$ cat src/rtl/pipe_hazard_ctrl_pkg.sv
// rtl/pipe_hazard_ctrl_pkg.sv - shared defaults, constants and types for the hazard controller
package pipe_hazard_ctrl_pkg;

  localparam int DEF_REG_W    = 5;
  localparam int DEF_RING_LEN = 5;
  localparam int DEF_MC_LAT   = 4;
  localparam int DEF_CNT_W    = 16;

  // Wide enough for the largest multicycle latency (255).
  localparam int MC_CNT_W = 8;

  // Register 0 is hardwired, so it never creates a dependency.
  localparam int ZERO_REG = 0;

  typedef enum logic [1:0] {
    HZ_NONE,
    HZ_DEP,
    HZ_MULTI
  } hz_kind_e;

endpackage

$ cat src/rtl/hazard_mc_counter.sv
// rtl/hazard_mc_counter.sv - EXE occupancy counter for multicycle ops, drives hold and busy
module hazard_mc_counter
  import pipe_hazard_ctrl_pkg::*;
#(
  parameter int MC_LAT = DEF_MC_LAT
) (
  input  logic clk,
  input  logic rst,
  input  logic start_req,
  output logic hold,
  output logic busy
);

  logic [MC_CNT_W-1:0] cnt_q;
  logic [MC_CNT_W-1:0] cnt_d;
  logic                start;

  // A new op is only accepted once the previous one has fully drained.
  always_comb begin
    start = start_req && (cnt_q == '0) && (MC_LAT > 1);
    cnt_d = cnt_q;
    if (start) begin
      cnt_d = MC_CNT_W'(MC_LAT - 1);
    end else if (cnt_q != '0) begin
      cnt_d = cnt_q - MC_CNT_W'(1);
    end
  end

  always_ff @(posedge clk) begin
    if (rst) begin
      cnt_q <= '0;
    end else begin
      cnt_q <= cnt_d;
    end
  end

  // The start cycle plus counts MC_LAT-1 down to 2 give MC_LAT-1 hold cycles.
  assign hold = start || (cnt_q > MC_CNT_W'(1));
  assign busy = (cnt_q != '0);

endmodule

$ cat src/rtl/pipe_hazard_ctrl.sv
// rtl/pipe_hazard_ctrl.sv - pipeline stall/flush generation for load-use, branch and multicycle hazards
module pipe_hazard_ctrl
  import pipe_hazard_ctrl_pkg::*;
#(
  parameter int REG_W    = DEF_REG_W,
  parameter int RING_LEN = DEF_RING_LEN,
  parameter int MC_LAT   = DEF_MC_LAT,
  parameter int CNT_W    = DEF_CNT_W
) (
  input  logic             CLOCK,
  input  logic             RESET,
  input  logic             Jump_IN,
  input  logic             Branch_IN,
  input  logic [REG_W-1:0] IDRegRS_IN,
  input  logic [REG_W-1:0] IDRegRT_IN,
  input  logic [REG_W-1:0] IDEXEWriteReg_IN,
  input  logic             IDEXEWriteEnable_IN,
  input  logic             IDEXEMemRead_IN,
  input  logic [REG_W-1:0] EXEMEMWriteReg_IN,
  input  logic             EXEMEMMemRead_IN,
  input  logic             MultiStart_IN,
  output logic             STALL_IFID,
  output logic             FLUSH_IFID,
  output logic             STALL_IDEXE,
  output logic             FLUSH_IDEXE,
  output logic             STALL_EXEMEM,
  output logic             FLUSH_EXEMEM,
  output logic             STALL_MEMWB,
  output logic             FLUSH_MEMWB,
  output logic             MultiBusy_OUT,
  output logic [CNT_W-1:0] HazardCount_OUT
);

  logic [RING_LEN-1:0] ring_q;
  logic [RING_LEN-1:0] ring_d;
  logic [CNT_W-1:0]    hz_cnt_q;
  logic [CNT_W-1:0]    hz_cnt_d;
  logic                lu;
  logic                br;
  logic                mh;
  logic                hz;
  hz_kind_e            kind;

  function automatic logic reg_match(input logic [REG_W-1:0] dst, input logic [REG_W-1:0] src);
    return (dst != REG_W'(ZERO_REG)) && (dst == src);
  endfunction

  hazard_mc_counter #(
    .MC_LAT (MC_LAT)
  ) u_mc_counter (
    .clk       (CLOCK),
    .rst       (RESET),
    .start_req (MultiStart_IN),
    .hold      (mh),
    .busy      (MultiBusy_OUT)
  );

  always_comb begin
    lu = IDEXEMemRead_IN &&
         (reg_match(IDEXEWriteReg_IN, IDRegRS_IN) || reg_match(IDEXEWriteReg_IN, IDRegRT_IN));
    br = (Branch_IN || Jump_IN) &&
         ((IDEXEWriteEnable_IN &&
           (reg_match(IDEXEWriteReg_IN, IDRegRS_IN) || reg_match(IDEXEWriteReg_IN, IDRegRT_IN))) ||
          (EXEMEMMemRead_IN &&
           (reg_match(EXEMEMWriteReg_IN, IDRegRS_IN) || reg_match(EXEMEMWriteReg_IN, IDRegRT_IN))));
    hz = mh || lu || br;

    if (mh) begin
      kind = HZ_MULTI;
    end else if (lu || br) begin
      kind = HZ_DEP;
    end else begin
      kind = HZ_NONE;
    end
  end

  // Off-slot fetch cycles stall IFID and bubble it, unless a hazard already holds the front end.
  always_comb begin
    STALL_IFID   = !ring_q[0];
    FLUSH_IFID   = !ring_q[0] && !hz;
    STALL_IDEXE  = 1'b0;
    FLUSH_IDEXE  = 1'b0;
    STALL_EXEMEM = 1'b0;
    FLUSH_EXEMEM = 1'b0;
    STALL_MEMWB  = 1'b0;
    FLUSH_MEMWB  = 1'b0;
    case (kind)
      HZ_MULTI: begin
        STALL_IFID   = 1'b1;
        STALL_IDEXE  = 1'b1;
        FLUSH_EXEMEM = 1'b1;
      end
      HZ_DEP: begin
        STALL_IFID  = 1'b1;
        FLUSH_IDEXE = 1'b1;
      end
      default: ;
    endcase
  end

  // Rotate-left works for RING_LEN=1 too: the shifted-out term is zero and the wrap term is the bit itself.
  always_comb begin
    ring_d   = (ring_q << 1) | (ring_q >> (RING_LEN - 1));
    hz_cnt_d = hz_cnt_q;
    if (hz && (hz_cnt_q != '1)) begin
      hz_cnt_d = hz_cnt_q + CNT_W'(1);
    end
  end

  always_ff @(posedge CLOCK) begin
    if (RESET) begin
      ring_q   <= RING_LEN'(1);
      hz_cnt_q <= '0;
    end else begin
      ring_q   <= ring_d;
      hz_cnt_q <= hz_cnt_d;
    end
  end

  assign HazardCount_OUT = hz_cnt_q;

endmodule

$ cat config.mk
export PLATFORM = ihp-sg13g2
export DESIGN_NAME = pipe_hazard_ctrl
export DESIGN_NICKNAME = d
export VERILOG_FILES = /design/src/rtl/pipe_hazard_ctrl_pkg.sv /design/src/rtl/hazard_mc_counter.sv /design/src/rtl/pipe_hazard_ctrl.sv
export SDC_FILE = /design/constraint.sdc
export NUM_CORES = 1
export LEC_CHECK = 0
export BUFFER_PORTS_ARGS = -buffer_cell sg13g2_buf_2
export CAP_MARGIN = 10
export CORE_ASPECT_RATIO = 2
export CORE_MARGIN = 20
export CORE_UTILIZATION = 41
export CTS_CLUSTER_SIZE = 5
export DETAILED_ROUTE_END_ITERATION = 8
export HOLD_SLACK_MARGIN = 0.15
export PLACE_DENSITY = 0.73
export SYNTH_ARGS = -nofsm -noshare
export SYNTH_HDL_FRONTEND = slang
export SYNTH_SLANG_ARGS = --single-unit
export TNS_END_PERCENT = 30
$ cat constraint.sdc
create_clock -name CLOCK -period 2.8 [get_ports CLOCK]
set_input_delay 0.28 -clock CLOCK [delete_from_list [all_inputs] [get_ports CLOCK]]
set_output_delay 0.28 -clock CLOCK [all_outputs]
set_load 0.01 [all_outputs]
==> metrics.md, run 1 <==
| Metric | Value |
|---|---|
| Commonest non-fill, non-tap cell in the layout | buf_2 |
| CP required | 2.52 ns |
| FF+latch count, synth | 29 |
| Crit path DAT | 1.27 ns |
| FF-to-FF End | HazardCount_OUT[11] |
| Mapped Avg Cell Area | 16.0 um2 |
| Sequential area share after synthesis | 0.445 |
| WL/cell | 22.1 um |
| Max Cap Viol | 0 |
| Rows | 32 |
| Bufs on Longest Clock Path | 2 |
| Setup bufs post-CTS | 0 |
| Status | finished clean |
| Most frequent cells in the layout | 49 x buf_2, 29 x dfrbpq_1, 29 x tiehi |
| Total Wirelength | 6390 um |
| Post-Synthesis Cells | 200 |
| Post-Synthesis Cell Area | 3190 um2 |
| Tightest Pin Transition | 0.183 ns |
| Final Wtd Congestion | 0.590 |
| Min-Delay Path Class | input pin to flop |
| CTS HTree Levels | 3 |
| Post-route ant nets | 0 |
| Detailed-router iteration count before antenna repair | 4 |
| GRT Total Usage | 0.0578 |
| Mux cell area share after synthesis | 0.0568 |
| Clock sinks | 29 |
| Hold violation count in the final report | 0 |
| Yosys cell types | 34 |
| Fin crit period | 1.55 ns |
| Share of cells above drive strength 1 | 0.235 |
| PwrDens | 268 nW/um2 |
| CTS tree | done |
| Compound-cell area share of the yosys netlist | 0.0687 |
| Clock-pin slew on the worst setup and hold paths | 0.04 ns |
| DRC viols | 0 |
| TAP cells | 0 |
| Die X | 102 um |
| Worst IR Drop VDD | 3.07 mV |
| LEAKAGE | 234 nW |
| Period utilisation layout | 0.554 |
| Largest net degree at the start of global routing | 9 |
| Fmax | 0.645 GHz |
| Post-CTS sizing | 0 |
| First-pass GRT wire length | 10100 um |
| IO Count | 53 |
| N_diodes | 0 |
| Total die area | 16900 um2 |
| Die Y | 165 um |
| Fin. max-slew vios | 0 |
| Reg2Reg Depth | 7 |
| Yosys warns | 1 |
| Max-fanout violation count | 0 |
| Main combinational cell family by area after synthesis | simple AND/OR/NAND/NOR gates |
| Crit path max fanout | 7 |
| Skew final | 0.00397 ns |
| Via Count | 1530 |
| Critical path launch point type | flop |
| Final core utilization | 0.530 |
| DR iter-0 viols | 88 |
| Critical path class | flop to output pin |
| Hold_buf cts | 0 |
| Hold_sp | RESET |
| Num CTS Buffers | 9 |
| Core ar. | 7490 um2 |
| Starting density of the core | 0.426 |
| Area delta synth->final | 24.3% |
| Reg-to-reg setup timing slack | 1.33 ns |
| Simple-gate area share of the yosys netlist | 0.289 |
| Antenna violations before repair | 0 |
| RSZ-0062 raised after global routing | false |
| PortBufs | 49 |
| Hold endpoint | HazardCount_OUT[0] |
| Xor/xnor share of the synthesized area | 0.0909 |
| Net count, final | 316 |
| Grt ovf | 0 |
| Hold Path Depth | 2 |
| Critical path capture point type | output pin |
| Setup TNS | 0 ns |
| Vias in the first global route | 1513 |
| DP Wirelength | 5390 um |
| Slew HR | 0.927 |
| Worst-Skew Late Latency | 0.21 ns |
| Final Setup Violations | 0 |
| DR vias/cell | 5.29 |
| R2r startpoint | HazardCount_OUT[0] |
| Clk root buf | buf_4 |
## metal layers
metal | vias up | global-route usage | routed length [um]
Metal1 | 845 | - | -
Metal2 | 642 | 0.169 | 3620
Metal3 | 43 | 0.0749 | 2540
Metal4 | 0 | 0.00179 | 238
Metal5 | - | 0 | 0
## final cells by class
type	count	area [um2]
sequential	29	1420
inverter	10	54.4
multi-input combinational	149	1610
fill	446	3520
clock buffer	9	131
tie	32	232
timing repair buffer	57	503
clock inverter	3	16.3
## power by group
group	internal [mW]	switching, mW
clock	0.120	0.0948
sequential	0.600	0.0195
combinational	0.0988	0.130
## sequential cells by signal, summed over array words and instances, names as in the netlist
register / flops
HazardCount_OUT: 16
u_mc_counter.cnt_q: 8
ring_q: 5
## synth_stat cells
| master | count | share of area |
|---|---|---|
| a21oi_1 | 13 | 0.037 |
| a22oi_1 | 1 | 0.0034 |
| and2_1 | 1 | 0.0028 |
| and3_1 | 2 | 0.0080 |
| and3_2 | 1 | 0.0040 |
| and4_1 | 4 | 0.018 |
| and4_2 | 1 | 0.0051 |
| buf_1 | 8 | 0.018 |
| buf_2 | 1 | 0.0028 |
| buf_8 | 1 | 0.0074 |
| dfrbpq_1 | 29 | 0.44 |
| inv_1 | 10 | 0.017 |
| mux2_1 | 10 | 0.057 |
| nand2_1 | 7 | 0.016 |
| nand2_2 | 2 | 0.0068 |
| nand2b_1 | 5 | 0.014 |
| nand3_1 | 8 | 0.023 |
| nand4_1 | 1 | 0.0034 |
| nor2_1 | 18 | 0.041 |
| nor2_2 | 2 | 0.0068 |
| nor2b_1 | 15 | 0.043 |
| nor2b_2 | 1 | 0.0040 |
| nor3_1 | 17 | 0.048 |
| nor3_2 | 1 | 0.0051 |
| nor4_1 | 3 | 0.010 |
| nor4_2 | 2 | 0.014 |
| o21ai_1 | 10 | 0.028 |
| or2_1 | 1 | 0.0028 |
| or3_1 | 1 | 0.0040 |
| or4_1 | 2 | 0.0091 |
| tiehi | 1 | 0.0023 |
| tielo | 1 | 0.0023 |
| xnor2_1 | 12 | 0.055 |
| xor2_1 | 8 | 0.036 |
## cell families (layout without fill, tap and decap cells)
logic type      after synthesis  in the layout
buf+inv                      20             79
other cells                   2             32
mux                          10             10
compound gates               24             24
xor+xnor                     20             20
simple gates                 95             95
flops                        29             29
## metrics by stage
| step | area, um2 | power [mW] | instances | hold WS (ns) | setup slack [ns] |
|---|---|---|---|---|---|
| after floorplan | 3410 | 0.786 | 230 | 0.246 | 1.52 |
| final | 3970 | 1.06 | 289 | 0.230 | 1.25 |
| after detailed placement | 3820 | 0.857 | 277 | 0.253 | 1.18 |
| after global placement | 3820 | 0.854 | 277 | 0.253 | 1.20 |
| after global routing | 3970 | 1.12 | 289 | 0.222 | 1.15 |
| after CTS | 3970 | 1.07 | 289 | 0.218 | 1.22 |
## how the worst max path moves through the flow
stage | startpoint | end | slack, ns | depth (start not counted)
after floorplan | IDRegRT_IN[1] | HazardCount_OUT[2] | 1.52 | 8
after global placement | IDRegRT_IN[0] | HazardCount_OUT[4] | 1.20 | 9
after detailed placement | EXEMEMWriteReg_IN[1] | HazardCount_OUT[4] | 1.18 | 9
after CTS | u_mc_counter.cnt_q[3] | STALL_IFID | 1.22 | 6
after global routing | u_mc_counter.cnt_q[3] | STALL_IFID | 1.15 | 6
final | u_mc_counter.cnt_q[3] | STALL_IFID | 1.25 | 6
## worst max-delay path: stages, from the launching register on
cell and delay, ns:
dfrbpq_1 0.21, nor4_2 0.19, nand2_2 0.13, nor3_2 0.14
and3_2 0.22, nand2_1 0.07, buf_2 0.09
Power figures use the tool's default switching activity.
==> run 2: changes to the inputs <==
- ABC_AREA: not set -> 1
- clock period: 2.8 -> 1.6 ns (I/O delays scaled with it)
==> run 2 against run 1 <==
  * The run now ends with negative setup slack unresolved
  * Via count is 9.0% higher
  * Cell count is 13% higher
  * Global-route usage is 0.26 points lower
  * Setup slack worse by 1.3 ns
  * Core utilization is 2.5 points higher
  * Non-clock buffer count is 17 higher
  * Clock skew hardly changed
  * Die area is 0.35% higher
  * Combinational power grew to 2.9 times the previous value
  * Clock power is 77% higher
  * First-iteration DRC count is 30% lower
==> metrics.md, run 2 <==
| Metric | Value |
|---|---|
| Starting density of the core | 0.425 |
| DRC viols | 0 |
| Reg power frac | 0.530 |
| PortBufs | 49 |
| Mapped Avg Cell Area | 14.5 um2 |
| Register cell area after layout | 1420 um2 |
| N_diodes | 0 |
| Via Count | 1667 |
| Crit path max fanout | 3 |
| Critical path launch point type | flop |
| GRT Total Usage | 0.0552 |
| Net count, final | 355 |
| Power Total | 2.22 mW |
| FF+latch count, synth | 29 |
| Total die area | 16900 um2 |
| Prevailing post-synth register cell | dfrbpq_1 |
| Rows | 32 |
| Slew HR | 0.890 |
| Bufs on Longest Clock Path | 2 |
| Skew final | 0.00375 ns |
| LEAKAGE | 225 nW |
| Share of power burned in the clock network | 0.171 |
| Area delta synth->final | 30.4% |
| Failing checks | negative setup slack |
| Share of cells above drive strength 1 | 0.271 |
| Yosys warns | 1 |
| Hold violation count in the final report | 0 |
| RSZ-0062 raised after global routing | true |
| Max Cap Viol | 0 |
| Psw | 0.598 mW |
| DP Wirelength | 5260 um |
| Clock-pin slew on the worst setup and hold paths | 0.04 ns |
| Synth top area cells | dfrbpq_1 44%, xnor2_1 8.1%, nand2_1 7.0% |
| Status | finished with violations |
| Yosys cell types | 26 |
| Detailed-router iteration count before antenna repair | 4 |
| CTS HTree Levels | 3 |
| Setup TNS | -0.111 ns |
| TAP cells | 0 |
| Post-Synthesis Cells | 221 |
| Period utilisation layout | 1.02 |
| CTS tree | done |
| Min-Delay Path Class | flop to flop |
| Critical path class | flop to flop |
| Share of the synthesized area in the top cell type | 0.443 |
| Final Wtd Congestion | 0.473 |
| Num CTS Buffers | 9 |
| Worst-Skew Late Latency | 0.22 ns |
| Grt ovf | 0 |
| Antenna violations before repair | 0 |
| Min setup slack post-route | -0.0248 ns |
| Largest net degree at the start of global routing | 9 |
| Final core utilization | 0.555 |
| Post-route ant nets | 0 |
| FILL cells | 453 |
| Synth top cells by count | 31 x nand2_1, 29 x dfrbpq_1, 27 x nor2_1 |
| Critical path capture point type | flop |
| Fmax | 0.615 GHz |
| Commonest non-fill, non-tap cell in the layout | buf_2 |
| Reg-to-reg setup timing slack | -0.02 ns |
| Switching Share | 0.269 |
| PwrDens | 531 nW/um2 |
| CP required | 1.70 ns |
| Most frequent cells in the layout | 53 x buf_2, 29 x tiehi, 28 x dfrbpq_1 |
| Core ar. | 7550 um2 |
| Area after DPL | 3850 um2 |
| Worst IR Drop VDD | 4.05 mV |
| Most common cell in the synthesized netlist | nand2_1 |
| Int Pwr | 1.63 mW |
| IO Count | 53 |
| Fin. max-slew vios | 0 |
| Clock sinks | 29 |
| Largest register FFs | 16 |
| Clk root buf | buf_4 |
| Die Y | 165 um |
| WL/cell | 19.6 um |
| Vias in the first global route | 1563 |
| Max-fanout violation count | 0 |
| Fin crit period | 1.62 ns |
| DR iter-0 viols | 62 |
| Final Setup Violations | 9 |
| Post-Synthesis Cell Area | 3210 um2 |
| Crit path DAT | 1.72 ns |
| Tightest Pin Transition | 0.276 ns |
| Die X | 103 um |
| DR vias/cell | 5.08 |
| First-pass GRT wire length | 9840 um |
| Total Wirelength | 6430 um |
| Cell taking the most area after synthesis | dfrbpq_1 |
| Sequential area share after synthesis | 0.443 |
| Gate power share | 0.299 |
| Area of the multi-input gates | 1570 um2 |
| Final instance area | 4190 um2 |
-- run 2: changes by cell type after synthesis, sizes merged, moves of 4 or more --
cell | before | now
inv | 10 | 23
nor2 | 20 | 29
nand4 | 1 | 5
nor2b | 16 | 6
nand2 | 9 | 36
nor4 | 5 | 1
a21oi | 13 | 22
and4 | 5 | 0
xnor2 | 12 | 18
mux2 | 10 | 0
o21ai | 10 | 4
-- run 2: routing by layer --
metal   part of all wire  wire length [um]  up-vias  track usage
Metal3              0.33              2140       44       0.0649
Metal5                 0                 0        -            0
Metal1                 -                 -      916            -
Metal4             0.035               222        0      0.00179
Metal2              0.63              4070      707        0.171
-- run 2: metrics by stage --
| stage | setup slack (ns) | std cells | hold WS, ns |
|---|---|---|---|
| global route | -0.145 | 328 | 0.267 |
| global placement | 0.0933 | 307 | 0.254 |
| finish | -0.0248 | 328 | 0.260 |
| floorplan | 0.0794 | 251 | 0.218 |
| CTS | 0.000509 | 321 | 0.264 |
| detailed placement | 0.0616 | 307 | 0.252 |
-- run 2: timing repair --
action	4_1_cts	5_1_grt
endpoints found under the hold margin	5	0
pin swaps	0	7
hold buffers	2	0
setup buffers	0	7
resized for setup	3	19
endpoints found under the setup margin	2	16
-- run 2: area by class of cell --
type | count | area share
clock buffers | 9 | 0.0312
flip-flops and latches | 29 | 0.340
tie cells | 32 | 0.0555
clock inverters | 3 | 0.00390
multi-input cells | 158 | 0.374
inverters | 23 | 0.0303
repair buffers | 74 | 0.165
-- run 2: worst paths after layout --
path	start	endpoint	cells past startpoint
max	HazardCount_OUT[0]	HazardCount_OUT[6]	12
min	ring_q[3]	ring_q[4]	1
min reg2reg	ring_q[3]	ring_q[4]	1
max reg2reg	HazardCount_OUT[0]	HazardCount_OUT[6]	12
-- run 2: logic make-up after synthesis --
family | Yosys count | synth area share
simple gates | 105 | 0.278
buf+inv | 32 | 0.0814
compound gates | 29 | 0.0848
flops | 29 | 0.443
xor+xnor | 24 | 0.109
other cells | 2 | 0.00452
-- run 2: power by group through the flow --
stage,sequential (mW),combinational [mW],clock [mW]
6_report,1.18,0.664,0.381
5_1_grt,1.19,0.742,0.429
4_1_cts,1.17,0.640,0.398
3_5_place_dp,1.19,0.621,0
3_3_place_gp,1.18,0.616,0
2_1_floorplan,1.19,0.387,0
-- run 2: critical path: stages, from the launching register on --
cell      delay [ns]
dfrbpq_1        0.19
nand2_2         0.08
nor3_2          0.12
nand4_1         0.18
nor3_2          0.16
nand3_1         0.15
nor3_2          0.14
nand3_1         0.12
buf_2           0.11
buf_2           0.09
nand2_2         0.04
nand2_1         0.05
a21oi_1         0.06
==> run 3: changes to the inputs <==
- CAP_MARGIN: 10 -> not set
- PLACE_DENSITY: 0.73 -> 0.75
- RECOVER_POWER: not set -> 25
- clock period: 1.6 -> 1.4 ns (I/O delays scaled with it)
==> run 3 against run 2 <==
  * The flow still finishes with violations (negative setup slack)
  * Non-clock buffer count up 33
  * Critical path depth is the same
  * Via count increased by 9.8%
  * Sequential share of layout area is 2.0 points lower
  * Sequential power grew 14%
  * Sequential cell count unchanged
  * Combinational power is 63% higher
  * Worst hold slack lost 0.0035 ns
  * First-iteration DRC count rose by 87%
  * Total power rose by 29%
==> metrics.md, run 3 (same netlist as run 2, synthesis figures left out) <==
| Metric | Value |
|---|---|
| Total Wirelength | 7350 um |
| Reg-to-reg setup timing slack | -0.11 ns |
| Vias in the first global route | 1741 |
| Most frequent cells in the layout | 51 x buf_2, 49 x buf_1, 29 x tiehi |
| WL Metal4 | 698 um |
| Largest net degree at the start of global routing | 9 |
| PortBufs | 49 |
| Setup TNS | -1.35 ns |
| Worst path max stage delay | 0.19 ns |
| Int Pwr | 2.05 mW |
| Worst IR Drop VDD | 7.24 mV |
| Reg power frac | 0.469 |
| Share of power burned in the clock network | 0.155 |
| Slew HR | 0.933 |
| Metal3 wire length | 2180 um |
| IO Count | 53 |
| Critical path class | flop to output pin |
| Power Total | 2.88 mW |
| DR iter-0 viols | 116 |
| Critical path launch point type | flop |
| Largest register FFs | 16 |
| Antenna violations before repair | 0 |
| Final Wtd Congestion | 0.482 |
| Final Setup Violations | 19 |
| Post-route ant nets | 0 |
| Clock-pin slew on the worst setup and hold paths | 0.04 ns |
| Failing checks | negative setup slack |
| PwrDens | 642 nW/um2 |
| CTS tree | done |
| Wire length on Metal2 | 4460 um |
| TAP cells | 0 |
| RSZ-0062 raised after global routing | true |
| Period utilisation layout | 1.08 |
| Hold violation count in the final report | 0 |
| Die X | 103 um |
| Critical-path cell list | nor3_2 -> inv_2 -> nor2_2 -> nand2b_1 -> nor2_2 -> nand2_2 -> inv_2 -> a22oi_1 -> nor2_2 -> buf_8 -> nand2_2 -> buf_2 |
| Final core utilization | 0.594 |
| Grt ovf | 0 |
| Crit path top cell by count | nor2_2 |
| Max-fanout violation count | 0 |
| Fmax | 0.659 GHz |
| Crit path buf inv count | 4 |
| Crit path max fanout | 2 |
| Status | finished with violations |
| CTS HTree Levels | 3 |
| Via Count | 1830 |
| GRT Total Usage | 0.0638 |
| Detailed-router iteration count before antenna repair | 4 |
| Rows | 32 |
| Psw | 0.828 mW |
| Core ar. | 7550 um2 |
| Switching Share | 0.288 |
| N_diodes | 0 |
| Net count, final | 388 |
| Area delta synth->final | 39.7% |
| Max Cap Viol | 0 |
| Worst path slowest cell | dfrbpq_2 |
| Final instance area | 4490 um2 |
| Die Y | 165 um |
| Crit-path leading delay family | simple AND/OR/NAND/NOR gates |
| Share of cells above drive strength 1 | 0.274 |
| Clock sinks | 29 |
| DRC viols | 0 |
| Total die area | 16900 um2 |
| Area after DPL | 3930 um2 |
| Crit path DAT | 1.38 ns |
| DP Wirelength | 5490 um |
| DR vias/cell | 5.07 |
| Min-Delay Path Class | flop to flop |
| Starting density of the core | 0.425 |
| Critical path capture point type | output pin |
| Gate power share | 0.376 |
| Skew final | 0.00413 ns |
| Clk root buf | buf_4 |
| Fin. max-slew vios | 0 |
| Fin crit period | 1.52 ns |
| Commonest non-fill, non-tap cell in the layout | buf_2 |
| CP required | 1.26 ns |
| LEAKAGE | 210 nW |
| Min setup slack post-route | -0.118 ns |
| Num CTS Buffers | 9 |
| Bufs on Longest Clock Path | 2 |
| Tightest Pin Transition | 0.168 ns |
| Worst-Skew Late Latency | 0.22 ns |
| WL/cell | 20.3 um |
| First-pass GRT wire length | 11300 um |
-- run 3: cell types whose count changed in the layout (fill, tap and decap cells not counted), sizes merged --
cell,change
buf,+33
-- run 3: final timing paths --
| check | start | end | depth (start not counted) |
|---|---|---|---|
| worst max-delay path | u_mc_counter.cnt_q[2] | STALL_IFID | 12 |
| worst min-delay path | ring_q[3] | ring_q[4] | 1 |
| worst max register to register | u_mc_counter.cnt_q[2] | u_mc_counter.cnt_q[6] | 17 |
| worst min register to register | ring_q[3] | ring_q[4] | 1 |
-- run 3: per-stage QoR --
| stage | hold WS [ns] | std cells | setup WS [ns] |
|---|---|---|---|
| finish | 0.257 | 361 | -0.118 |
| global route | 0.260 | 361 | -0.226 |
| CTS | 0.260 | 360 | -0.0355 |
| detailed placement | 0.250 | 314 | -0.0604 |
| global placement | 0.252 | 314 | -0.0337 |
| floorplan | 0.198 | 251 | -0.0795 |
-- run 3: layout make-up --
| class | instances | area (um2) |
|---|---|---|
| multi-input cells | 158 | 1570 |
| fillers | 435 | 3060 |
| inverters | 23 | 142 |
| clock inverters | 3 | 16.3 |
| repair buffers | 107 | 960 |
| tie cells | 32 | 232 |
| clock buffers | 9 | 131 |
| flip-flops and latches | 29 | 1430 |
-- run 3: metal layers --
layer,vias up,part of all wire,GRT usage
Metal2,768,0.61,0.210
Metal4,0,0.095,0.00388
Metal3,80,0.30,0.0653
Metal1,982,-,-
Metal5,-,0,0
-- run 3: repair_timing --
action | in CTS | in global routing
setup endpoints to repair | 12 | 27
hold buffers | 2 | 0
endpoints found under the hold margin | 5 | 0
gates cloned | 0 | 0
pin swaps | 6 | 7
gates resized for setup | 17 | 18
setup buffers | 32 | 4
-- run 3: power groups by stage --
stage	Sequential, mW	Combinational (mW)	Clock (mW)
detailed placement	1.35	0.760	0
global placement	1.35	0.747	0
floorplan	1.37	0.443	0
global route	1.36	1.20	0.500
CTS	1.34	1.01	0.458
finish	1.35	1.08	0.446
